**src/rtl/mem_port_arbiter_if.sv**
```systemverilog
// Bundles the fetch, mem-stage and backend bus signals of the memory port arbiter.
// The arbiter connects through the slave modport; the environment uses the master modport.
interface mem_port_arbiter_if;
   logic        fe_req;
   logic [31:0] fe_addr;
   logic        fe_flush;
   logic        fe_gnt;
   logic        fe_rvalid;
   logic [31:0] fe_rdata;

   logic        mem_req;
   logic [31:0] mem_addr;
   logic        mem_write;
   logic [31:0] mem_wdata;
   logic [1:0]  mem_width;
   logic        mem_extend;
   logic        mem_gnt;
   logic        mem_rvalid;
   logic [31:0] mem_rdata;

   logic        bus_req;
   logic [31:0] bus_addr;
   logic        bus_write;
   logic [31:0] bus_wdata;
   logic [1:0]  bus_width;
   logic        bus_extend;
   logic        bus_ack;
   logic [31:0] bus_rdata;

   logic        timeout;

   // Handshake: a grant is a one-cycle accept in IDLE; bus_req stays high until
   // bus_ack (or abort), and each response is a one-cycle rvalid pulse.
   modport master (
      output fe_req, fe_addr, fe_flush,
      output mem_req, mem_addr, mem_write, mem_wdata, mem_width, mem_extend,
      output bus_ack, bus_rdata,
      input  fe_gnt, fe_rvalid, fe_rdata,
      input  mem_gnt, mem_rvalid, mem_rdata,
      input  bus_req, bus_addr, bus_write, bus_wdata, bus_width, bus_extend,
      input  timeout
   );

   modport slave (
      input  fe_req, fe_addr, fe_flush,
      input  mem_req, mem_addr, mem_write, mem_wdata, mem_width, mem_extend,
      input  bus_ack, bus_rdata,
      output fe_gnt, fe_rvalid, fe_rdata,
      output mem_gnt, mem_rvalid, mem_rdata,
      output bus_req, bus_addr, bus_write, bus_wdata, bus_width, bus_extend,
      output timeout
   );
endinterface

```
**src/rtl/mem_port_arbiter.sv**
```systemverilog
// Arbitrates a fetch port and a mem-stage port onto one single-outstanding backend bus,
// with fetch anti-starvation, transfer timeout and fetch flush. STARVE_LIMIT must be >= 1.
module mem_port_arbiter #(
   parameter int STARVE_LIMIT = 4,
   parameter int TIMEOUT      = 255
) (
   input  logic              clk,
   input  logic              reset_n,
   mem_port_arbiter_if.slave arb,
   output logic [1:0]        dbg_state
);
   localparam int SW = $clog2(STARVE_LIMIT + 1);
   localparam int TW = $clog2(TIMEOUT + 1);

   typedef enum logic [1:0] {IDLE = 2'd0, FE_BUSY = 2'd1, MEM_BUSY = 2'd2} state_t;

   state_t        state_q, state_d;
   logic [SW-1:0] starve_cnt_q, starve_cnt_d;
   logic [TW-1:0] tmo_cnt_q, tmo_cnt_d;
   logic          cancel_q, cancel_d;
   logic [31:0]   addr_q, addr_d;
   logic [31:0]   wdata_q, wdata_d;
   logic          write_q, write_d;
   logic [1:0]    width_q, width_d;
   logic          extend_q, extend_d;
   logic          fe_rvalid_q, fe_rvalid_d;
   logic [31:0]   fe_rdata_q, fe_rdata_d;
   logic          mem_rvalid_q, mem_rvalid_d;
   logic [31:0]   mem_rdata_q, mem_rdata_d;
   logic          timeout_q, timeout_d;

   logic fe_gnt, mem_gnt, busy, done, abort, finish, fe_cancelled;

   assign busy         = (state_q != IDLE);
   assign done         = busy & arb.bus_ack;
   assign abort        = busy & ~arb.bus_ack & (tmo_cnt_q == TW'(TIMEOUT - 1));
   assign finish       = done | abort;
   assign fe_cancelled = cancel_q | arb.fe_flush;

   always_ff @(posedge clk) begin
      if (!reset_n) state_q <= IDLE;
      else          state_q <= state_d;
   end

   always_comb begin
      state_d = state_q;
      case (state_q)
         IDLE:              if (fe_gnt) state_d = FE_BUSY;
                            else if (mem_gnt) state_d = MEM_BUSY;
         FE_BUSY, MEM_BUSY: if (finish) state_d = IDLE;
         default:           state_d = IDLE;
      endcase
   end

   // Grants are combinational in IDLE only, so the ack cycle can never also grant.
   always_comb begin
      fe_gnt  = 1'b0;
      mem_gnt = 1'b0;
      if (reset_n && state_q == IDLE) begin
         if (arb.fe_req && starve_cnt_q == SW'(STARVE_LIMIT)) fe_gnt  = 1'b1;
         else if (arb.mem_req)                                mem_gnt = 1'b1;
         else if (arb.fe_req)                                 fe_gnt  = 1'b1;
      end
   end

   always_comb begin
      starve_cnt_d = starve_cnt_q;
      tmo_cnt_d    = tmo_cnt_q;
      cancel_d     = cancel_q;
      addr_d       = addr_q;
      wdata_d      = wdata_q;
      write_d      = write_q;
      width_d      = width_q;
      extend_d     = extend_q;
      fe_rvalid_d  = 1'b0;
      fe_rdata_d   = fe_rdata_q;
      mem_rvalid_d = 1'b0;
      mem_rdata_d  = mem_rdata_q;
      timeout_d    = abort;

      if (fe_gnt) begin
         starve_cnt_d = '0;
         tmo_cnt_d    = '0;
         cancel_d     = arb.fe_flush;
         addr_d       = arb.fe_addr;
         wdata_d      = '0;
         write_d      = 1'b0;
         width_d      = 2'b10;
         extend_d     = 1'b0;
      end else if (mem_gnt) begin
         tmo_cnt_d    = '0;
         addr_d       = arb.mem_addr;
         wdata_d      = arb.mem_wdata;
         write_d      = arb.mem_write;
         width_d      = arb.mem_width;
         extend_d     = arb.mem_extend;
         if (!arb.fe_req)                             starve_cnt_d = '0;
         else if (starve_cnt_q != SW'(STARVE_LIMIT)) starve_cnt_d = starve_cnt_q + SW'(1);
      end

      if (busy && !finish) tmo_cnt_d = tmo_cnt_q + TW'(1);

      // A flush seen in the completing cycle still suppresses the response.
      if (state_q == FE_BUSY) begin
         cancel_d = finish ? 1'b0 : fe_cancelled;
         if (finish && !fe_cancelled) begin
            fe_rvalid_d = 1'b1;
            fe_rdata_d  = done ? arb.bus_rdata : 32'd0;
         end
      end

      if (state_q == MEM_BUSY && finish) begin
         mem_rvalid_d = 1'b1;
         mem_rdata_d  = done ? arb.bus_rdata : 32'd0;
      end
   end

   always_ff @(posedge clk) begin
      if (!reset_n) begin
         starve_cnt_q <= '0;
         tmo_cnt_q    <= '0;
         cancel_q     <= 1'b0;
         addr_q       <= '0;
         wdata_q      <= '0;
         write_q      <= 1'b0;
         width_q      <= '0;
         extend_q     <= 1'b0;
         fe_rvalid_q  <= 1'b0;
         fe_rdata_q   <= '0;
         mem_rvalid_q <= 1'b0;
         mem_rdata_q  <= '0;
         timeout_q    <= 1'b0;
      end else begin
         starve_cnt_q <= starve_cnt_d;
         tmo_cnt_q    <= tmo_cnt_d;
         cancel_q     <= cancel_d;
         addr_q       <= addr_d;
         wdata_q      <= wdata_d;
         write_q      <= write_d;
         width_q      <= width_d;
         extend_q     <= extend_d;
         fe_rvalid_q  <= fe_rvalid_d;
         fe_rdata_q   <= fe_rdata_d;
         mem_rvalid_q <= mem_rvalid_d;
         mem_rdata_q  <= mem_rdata_d;
         timeout_q    <= timeout_d;
      end
   end

   assign arb.fe_gnt     = fe_gnt;
   assign arb.mem_gnt    = mem_gnt;
   assign arb.bus_req    = busy;
   assign arb.bus_addr   = addr_q;
   assign arb.bus_write  = write_q;
   assign arb.bus_wdata  = wdata_q;
   assign arb.bus_width  = width_q;
   assign arb.bus_extend = extend_q;
   assign arb.fe_rvalid  = fe_rvalid_q;
   assign arb.fe_rdata   = fe_rdata_q;
   assign arb.mem_rvalid = mem_rvalid_q;
   assign arb.mem_rdata  = mem_rdata_q;
   assign arb.timeout    = timeout_q;
   assign dbg_state      = state_q;
endmodule

```
**src/flat_wrapper.sv**
```systemverilog
// flat-port wrapper written by rule: the top's interface ports become plain ports
module mem_port_arbiter_flat 
#(
   parameter int STARVE_LIMIT = 4,
   parameter int TIMEOUT      = 255
)
  (clk, reset_n, dbg_state, arb_fe_req, arb_fe_addr, arb_fe_flush, arb_mem_req, arb_mem_addr, arb_mem_write, arb_mem_wdata, arb_mem_width, arb_mem_extend, arb_bus_ack, arb_bus_rdata, arb_fe_gnt, arb_fe_rvalid, arb_fe_rdata, arb_mem_gnt, arb_mem_rvalid, arb_mem_rdata, arb_bus_req, arb_bus_addr, arb_bus_write, arb_bus_wdata, arb_bus_width, arb_bus_extend, arb_timeout);
  mem_port_arbiter_if arb_i ();
  input  logic clk;
  input  logic reset_n;
  output logic [1:0] dbg_state;
  input wire logic [$bits(arb_i.fe_req)-1:0] arb_fe_req;
  input wire logic [$bits(arb_i.fe_addr)-1:0] arb_fe_addr;
  input wire logic [$bits(arb_i.fe_flush)-1:0] arb_fe_flush;
  input wire logic [$bits(arb_i.mem_req)-1:0] arb_mem_req;
  input wire logic [$bits(arb_i.mem_addr)-1:0] arb_mem_addr;
  input wire logic [$bits(arb_i.mem_write)-1:0] arb_mem_write;
  input wire logic [$bits(arb_i.mem_wdata)-1:0] arb_mem_wdata;
  input wire logic [$bits(arb_i.mem_width)-1:0] arb_mem_width;
  input wire logic [$bits(arb_i.mem_extend)-1:0] arb_mem_extend;
  input wire logic [$bits(arb_i.bus_ack)-1:0] arb_bus_ack;
  input wire logic [$bits(arb_i.bus_rdata)-1:0] arb_bus_rdata;
  output wire logic [$bits(arb_i.fe_gnt)-1:0] arb_fe_gnt;
  output wire logic [$bits(arb_i.fe_rvalid)-1:0] arb_fe_rvalid;
  output wire logic [$bits(arb_i.fe_rdata)-1:0] arb_fe_rdata;
  output wire logic [$bits(arb_i.mem_gnt)-1:0] arb_mem_gnt;
  output wire logic [$bits(arb_i.mem_rvalid)-1:0] arb_mem_rvalid;
  output wire logic [$bits(arb_i.mem_rdata)-1:0] arb_mem_rdata;
  output wire logic [$bits(arb_i.bus_req)-1:0] arb_bus_req;
  output wire logic [$bits(arb_i.bus_addr)-1:0] arb_bus_addr;
  output wire logic [$bits(arb_i.bus_write)-1:0] arb_bus_write;
  output wire logic [$bits(arb_i.bus_wdata)-1:0] arb_bus_wdata;
  output wire logic [$bits(arb_i.bus_width)-1:0] arb_bus_width;
  output wire logic [$bits(arb_i.bus_extend)-1:0] arb_bus_extend;
  output wire logic [$bits(arb_i.timeout)-1:0] arb_timeout;
  assign arb_i.fe_req = arb_fe_req;
  assign arb_i.fe_addr = arb_fe_addr;
  assign arb_i.fe_flush = arb_fe_flush;
  assign arb_i.mem_req = arb_mem_req;
  assign arb_i.mem_addr = arb_mem_addr;
  assign arb_i.mem_write = arb_mem_write;
  assign arb_i.mem_wdata = arb_mem_wdata;
  assign arb_i.mem_width = arb_mem_width;
  assign arb_i.mem_extend = arb_mem_extend;
  assign arb_i.bus_ack = arb_bus_ack;
  assign arb_i.bus_rdata = arb_bus_rdata;
  assign arb_fe_gnt = arb_i.fe_gnt;
  assign arb_fe_rvalid = arb_i.fe_rvalid;
  assign arb_fe_rdata = arb_i.fe_rdata;
  assign arb_mem_gnt = arb_i.mem_gnt;
  assign arb_mem_rvalid = arb_i.mem_rvalid;
  assign arb_mem_rdata = arb_i.mem_rdata;
  assign arb_bus_req = arb_i.bus_req;
  assign arb_bus_addr = arb_i.bus_addr;
  assign arb_bus_write = arb_i.bus_write;
  assign arb_bus_wdata = arb_i.bus_wdata;
  assign arb_bus_width = arb_i.bus_width;
  assign arb_bus_extend = arb_i.bus_extend;
  assign arb_timeout = arb_i.timeout;
  mem_port_arbiter #(.STARVE_LIMIT(STARVE_LIMIT), .TIMEOUT(TIMEOUT)) u_core (.clk(clk), .reset_n(reset_n), .arb(arb_i), .dbg_state(dbg_state));
endmodule
```
**config.mk**
```make
export PLATFORM = asap7
export DESIGN_NAME = mem_port_arbiter_flat
export DESIGN_NICKNAME = d
export VERILOG_FILES = /design/src/rtl/mem_port_arbiter_if.sv /design/src/rtl/mem_port_arbiter.sv /design/src/flat_wrapper.sv
export SDC_FILE = /design/constraint.sdc
export NUM_CORES = 1
export LEC_CHECK = 0
export BUFFER_PORTS_ARGS = -buffer_cell BUFx4_ASAP7_75t_R
export CORE_ASPECT_RATIO = 1.1
export CORE_MARGIN = 1
export CORE_UTILIZATION = 57
export CORNER = BC
export CTS_CLUSTER_DIAMETER = 50
export DETAILED_ROUTE_END_ITERATION = 10
export PLACE_DENSITY = 0.89
export SLEW_MARGIN = 20
export SYNTH_ARGS = -nofsm -noshare
export SYNTH_HDL_FRONTEND = slang
export SYNTH_SLANG_ARGS = --single-unit
```
**constraint.sdc**
```tcl
# times in ps, capacitances in fF
create_clock -name clk -period 370 [get_ports clk]
set_input_delay 0 -clock clk [delete_from_list [all_inputs] [get_ports clk]]
set_output_delay 0 -clock clk [all_outputs]
set_load 5 [all_outputs]
```
==> impl_results.md, run 1 <==
* Htree depth at 4
* Via density at 7.631
* Setup ws final at 23.31 ps
* Total GRT Usage at 16.73%
* Clock transition at path regs at 12 ps
* Count leader, synth: INVx1
* Worst-path fanout max at 71
* Fillers at 420
* FMAX at 2884 MHz
* Peak supply drop at 6.459 mV
* Worst-path cell chain: AND3x4, OAI21x1, BUFx3, AO21x1, INVx5, BUFx4
* Antenna cells at 0
* Max cap viols at 0
* Unrepaired setup endpoints after global routing: false
* Cts hold-fix bufs at 252
* Vias at 13,087
* Die outline width at 15.31 microns
* Final setup vio count at 0
* Dpl cell area at 137.0 sq um
* Core Area at 190.1 sq um
* Sequential share of the synthesized area at 39.10%
* Top-area cell type share of the netlist area at 39.10%
* Syn Nets at 1,031
* Reg area at 43.45 sq um
* Minimum clock period at 346.7 ps
* First-pass GRT wire length at 5.400 mm
* Post-synth top cells: INVx1, DFFHQNx1, AND2x2
* Io pins at 278
* Final hold vios at 0
* P per Cell Area at 12,310 nW/um^2
* Full die area at 254.8 sq um
* CTS Buf Count at 17
* Average size of a mapped cell at 0.1244 sq um
* Max_slew headroom at 36.03%
* Nets at 1,734
* Post-Layout Cell Count at 1,715
* Post-Place Cells at 1,210
* Die height at 16.64 microns
* CP Capture Type: output pin
* Fin crit share at 93.70%
* DRT Wirelength at 4.744 mm
* Seq cells post-synth at 149
* Row cnt at 53
* Startpoint type of the worst setup path: register
* Main flop type after synthesis: DFFHQNx1
* Clock sinks at 149
* CP max stage cell: DFFHQNx1
* WL/cell at 2.766 microns
* Hold WC Path Type: input port to register
* Global route hottest layer: M3
* Ys async rst share at 0%
* Setup TNS at 0 ps
* Iteration-0 DRC Markers at 370
* Mapped Area at 111.1 sq um
* Crit Path Category: register to output pin
* Layout area overhead at 60.39%
* Leakage at 0.1190 uW
* Clock Latency Late Sink at 65 ps
* Final GP Congestion at 0.5941
* Largest area contributor in the netlist: DFFHQNx1
* WP data required at 370 ps
* Worst path top cell family by delay: buffers and inverters
* HPWL after DPL at 1.950 mm
* Largest net degree at the start of global routing at 95
* Top post-synthesis cells by area: DFFHQNx1, OA211x2, AND2x2
* Buffers & Inverters on Critical Path at 3
* Cell count after synthesis at 893
* Post-CTS Resized at 0
* M3 GRT Util at 35.63%
* Initial Util at 58.45%
* Clock Skews at 6.045 ps
* Number of global-route vias before repair at 10,291
* Final ANT Viol Nets at 0
* Postcts setup bufs at 0
* Max incr delay on CP at 70 ps
* GR Util M4 at 6.196%
* Grt ovf at 0
* Area of the multi-input gates at 52.85 sq um
* Share of layout cells above drive strength 1 at 67.81%
* Final instance area at 178.2 sq um
* Final slew viol count at 0
* Root Driver: BUFx4
* DP Worst Slack at 79.61 ps
* Warnings, synthesis at 1
* CTS max path bufs at 2
* Unique masters post-synth at 33
* TritonCTS clock tree: built
* # port buffers at 277
* Status: complete, no violations
* Worst EP arrival at 347 ps
* GR Layer Usage M2 at 31.94%
* Tightest Pin Transition at 204.7 ps
* DRC Markers at 0
* First-pass iteration count of the detailed router at 4
==> per-stage QoR <==
stage | hold slack (ps) | utilization [%] | total power, uW
final | 0.5424 | 93.75 | 2194
after global routing | -0.5607 | 93.75 | 2214
after CTS | -25.54 | 85.27 | 2065
after detailed placement | 27.95 | 72.07 | 1286
after global placement | 27.77 | 71.96 | 1280
after floorplan | 10.14 | - | 1137
==> registers in the layout, indices dropped and copies added, names as in the netlist <==
name / flops
u_core.arb.mem_rdata: 32
u_core.starve_cnt_q: 3
u_core.arb.timeout: 1
u_core.arb.bus_write: 1
u_core.arb.mem_rvalid: 1
u_core.arb.bus_wdata: 32
u_core.cancel_q: 1
u_core.dbg_state: 2
u_core.arb.fe_rdata: 32
u_core.tmo_cnt_q: 8
u_core.arb.bus_addr: 32
u_core.arb.bus_width: 2
u_core.arb.fe_rvalid: 1
u_core.arb.bus_extend: 1
==> tightest hold or removal path: stages <==
cell,delay (ps)
BUFx2,11
BUFx4,18
BUFx2,15
AND5x1,17
AO221x1,15
==> layout by cell type (no fill, tap or decap), types with 4 or more instances in the layout <==
| cell type | netlist | layout |
|---|---|---|
| AO21x1 | 6 | 6 |
| NOR2x1 | 4 | 4 |
| OR4x1 | 36 | 36 |
| AO22x1 | 34 | 34 |
| AND3x1 | 6 | 6 |
| OA211x2 | 108 | 108 |
| OA21x2 | 38 | 38 |
| AND5x1 | 7 | 7 |
| BUFx2 | 60 | 474 |
| BUFx3 | 3 | 8 |
| AOI221x1 | 32 | 32 |
| DFFHQNx1 | 149 | 149 |
| NAND2x1 | 6 | 6 |
| BUFx24 | 0 | 5 |
| OR3x1 | 33 | 33 |
| INVx1 | 187 | 187 |
| AND4x1 | 4 | 4 |
| OR2x2 | 37 | 37 |
| OR5x1 | 4 | 4 |
| BUFx10 | 0 | 17 |
| AO32x1 | 4 | 4 |
| AND2x2 | 110 | 110 |
| BUFx4 | 0 | 278 |
==> per-layer routing <==
| layer | share of wire [%] | routed length (microns) |
|---|---|---|
| M5 | 8.7 | 413 |
| M4 | 15 | 692 |
| M3 | 51 | 2423 |
| M2 | 25 | 1188 |
| M7 | 0.46 | 22 |
| M6 | 0.084 | 4 |
==> worst paths after layout <==
check        slack, ps                      end               startpoint  cells past startpoint
max                 23              arb_mem_gnt      u_core.dbg_state[1]                      6
max reg2reg         33  u_core.arb.bus_addr[31]      u_core.dbg_state[1]                      9
min reg2reg         43  u_core.arb.mem_rdata[6]  u_core.arb.mem_rdata[6]                      1
min                0.5          u_core.cancel_q             arb_fe_flush                      5
==> power by group <==
group,switching [uW],leakage (uW),internal (uW)
Clock,293,0.00624,461
Combinational,347,0.0884,374
Sequential,31.2,0.0244,689
Total,671,0.119,1520
==> logic make-up after synthesis <==
logic type / count (synthesis) / share of synthesized area (%)
xor+xnor: 1 / 0.1443
compound gates: 230 / 26.83
buf+inv: 264 / 13.33
simple gates: 249 / 20.59
flops: 149 / 39.10
==> layout make-up <==
type / instances / share of cell area (%)
Timing Repair Buffer: 760 / 35.80
Multi-Input combinational cell: 480 / 29.66
Sequential cell: 149 / 24.38
Inverter: 188 / 4.647
Clock buffer: 24 / 3.223
Tap cell: 106 / 1.734
Clock inverter: 8 / 0.5563
Power figures use the tool's default switching activity.
==> inputs of run 2 (changes only) <==
CORE_ASPECT_RATIO = 0.75   (was 1.1)
==> impl_results.md, run 2 (synthesis gave the netlist of run 1 again) <==
* Status: complete, no violations
* Final ANT Viol Nets at 0 (unchanged)
* Die height at 14.09 microns (-15%)
* Via density at 7.474 (-2.1%)
* Root Driver: BUFx4
* Row cnt at 44 (-17%)
* Max cap viols at 0 (unchanged)
* FMAX at 2962 MHz (+2.7%)
* Share of layout cells above drive strength 1 at 67.75% (about the same)
* Most frequent cells in the layout: BUFx2, BUFx4, INVx1
* Crit Path Category: register to output pin
* Commonest non-fill, non-tap cell in the layout: BUFx2
* HPWL after DPL at 1.893 mm (-2.9%)
* TritonCTS clock tree: built
* Clock sinks at 149 (unchanged)
* CTS max path bufs at 2 (unchanged)
* Io pins at 278 (unchanged)
* Startpoint type of the worst setup path: register
* Vias at 12,661 (-3.3%)
* DRT Wirelength at 4.568 mm (-3.7%)
* Full die area at 255.3 sq um (+0.20%)
* Tightest Pin Transition at 251.7 ps (+47.02 ps)
* Int Pwr at 1488 uW (-2.3%)
* Clock Latency Late Sink at 65 ps (about the same)
* WP data required at 370 ps (about the same)
* Comb pwr share at 33.4% (+0.6 points)
* Final setup vio count at 0 (unchanged)
* Fin crit share at 91.26% (-2.4 points)
* Number of global-route vias before repair at 10,163 (-1.2%)
* Final slew viol count at 0 (unchanged)
* Fillers at 497 (+18%)
* Largest net degree at the start of global routing at 95 (unchanged)
* Minimum clock period at 337.6 ps (-9.045 ps)
* NetSw at 661.3 uW (-1.5%)
* Sw frac at 30.77% (+0.19 points)
* Seq pwr share at 33.3% (+0.5 points)
* Nets at 1,731 (-0.17%)
* Clock Skews at 5.686 ps (-0.3588 ps)
* M2 wire length at 1.204 mm (+1.3%)
* Post-CTS Resized at 0 (unchanged)
* Reg area at 43.45 sq um (unchanged)
* First-pass GRT wire length at 5.078 mm (-6.0%)
* Dpl cell area at 136.4 sq um (-0.40%)
* Core Area at 191.2 sq um (+0.57%)
* M4 WL post-DR at 598 microns (-14%)
* Clock share of power at 33.3% (-1.0 points)
* CTS Buf Count at 17 (unchanged)
* DRC Markers at 0 (unchanged)
* Unrepaired setup endpoints after global routing: false
* Setup TNS at 0 ps (unchanged)
* Layout area overhead at 59.38%
* P per Cell Area at 12,130 nW/um^2 (-1.4%)
* Hold WC Path Type: input port to register
* Final hold vios at 0 (unchanged)
* Final GP Congestion at 0.5763 (-3.0%)
* Die outline width at 18.12 microns (+18%)
* Iteration-0 DRC Markers at 288 (-22%)
* # port buffers at 277 (unchanged)
* Htree depth at 4 (unchanged)
* Peak supply drop at 7.426 mV (+15%)
* Area of the multi-input gates at 52.85 sq um (unchanged)
* Leakage at 0.1185 uW (-0.48%)
* CP Capture Type: output pin
* Antenna cells at 0 (unchanged)
* Worst EP arrival at 338 ps (-9 ps)
* Final instance area at 177.1 sq um (-0.63%)
* Max_slew headroom at 21.34% (-15 points)
* Total GRT Usage at 15.62% (-1.1 points)
* Postcts setup bufs at 0 (unchanged)
* First-pass iteration count of the detailed router at 4 (unchanged)
* Cts hold-fix bufs at 249 (-1.2%)
* WL/cell at 2.697 microns (-2.5%)
* Clock transition at path regs at 13 ps (about the same)
* Initial Util at 58.12% (-0.33 points)
* M3 wire len at 2.363 mm (-2.5%)
* Worst-path fanout max at 71 (unchanged)
* Grt ovf at 0 (unchanged)
-- run 2: changes by cell type in the layout (fill, tap and decap cells not counted), sizes merged --
cell,before,now
INV,195,196
BUF,784,780
-- run 2: cell type report --
type / count / share of cell area (%)
clock inverters: 9 / 0.6093
well taps: 88 / 1.449
multi-input cells: 480 / 29.85
inverters: 188 / 4.676
flip-flops and latches: 149 / 24.53
clock buffers: 23 / 2.997
repair buffers: 757 / 35.89
-- run 2: routing by layer --
layer / global-route usage [%] / part of all wire [%] / vias up
M1: - / - / 4430
M2: 32.61 / 26 / 6399
M3: 31.86 / 52 / 1475
M4: 5.606 / 13 / 351
M5: 6.113 / 8.6 / 4
M6: 0 / 0.022 / 2
M7: 0 / 0.11 / -
-- run 2: stage by stage --
step	total power, uW	hold WS, ps	worst slack, ps	instances	utilization, %
floorplan	1137	10.14	170.0	893	-
global placement	1278	27.80	94.10	1191	71.25
detailed placement	1283	27.96	90.07	1192	71.37
CTS	2027	-24.74	51.33	1473	84.21
global route	2175	0.1468	24.95	1694	92.63
finish	2149	2.369	32.35	1694	92.63
-- run 2: critical path, stage by stage, from the launching register on --
cell	delay, ps
DFFHQNx1	60
AND3x4	43
OAI21x1	14
BUFx3	30
AO21x1	31
INVx5	34
BUFx4	38
-- run 2: final timing paths --
path                       startpoint                       to  slack (ps)  depth (start not counted)
setup reg to reg  u_core.dbg_state[0]  u_core.arb.bus_addr[24]          53                          9
setup / recovery  u_core.dbg_state[0]              arb_mem_gnt          32                          6
hold reg to reg       u_core.cancel_q     u_core.arb.fe_rvalid          40                          1
hold / removal        arb_fe_addr[23]  u_core.arb.bus_addr[23]           2                          5
-- run 2: power by group through the flow --
stage                     combinational (uW)  sequential (uW)  clock, uW
after detailed placement                 552              731          0
after global placement                   548              730          0
after global routing                     729              718        728
final                                    717              716        715
after CTS                                617              712        698
after floorplan                          409              728          0
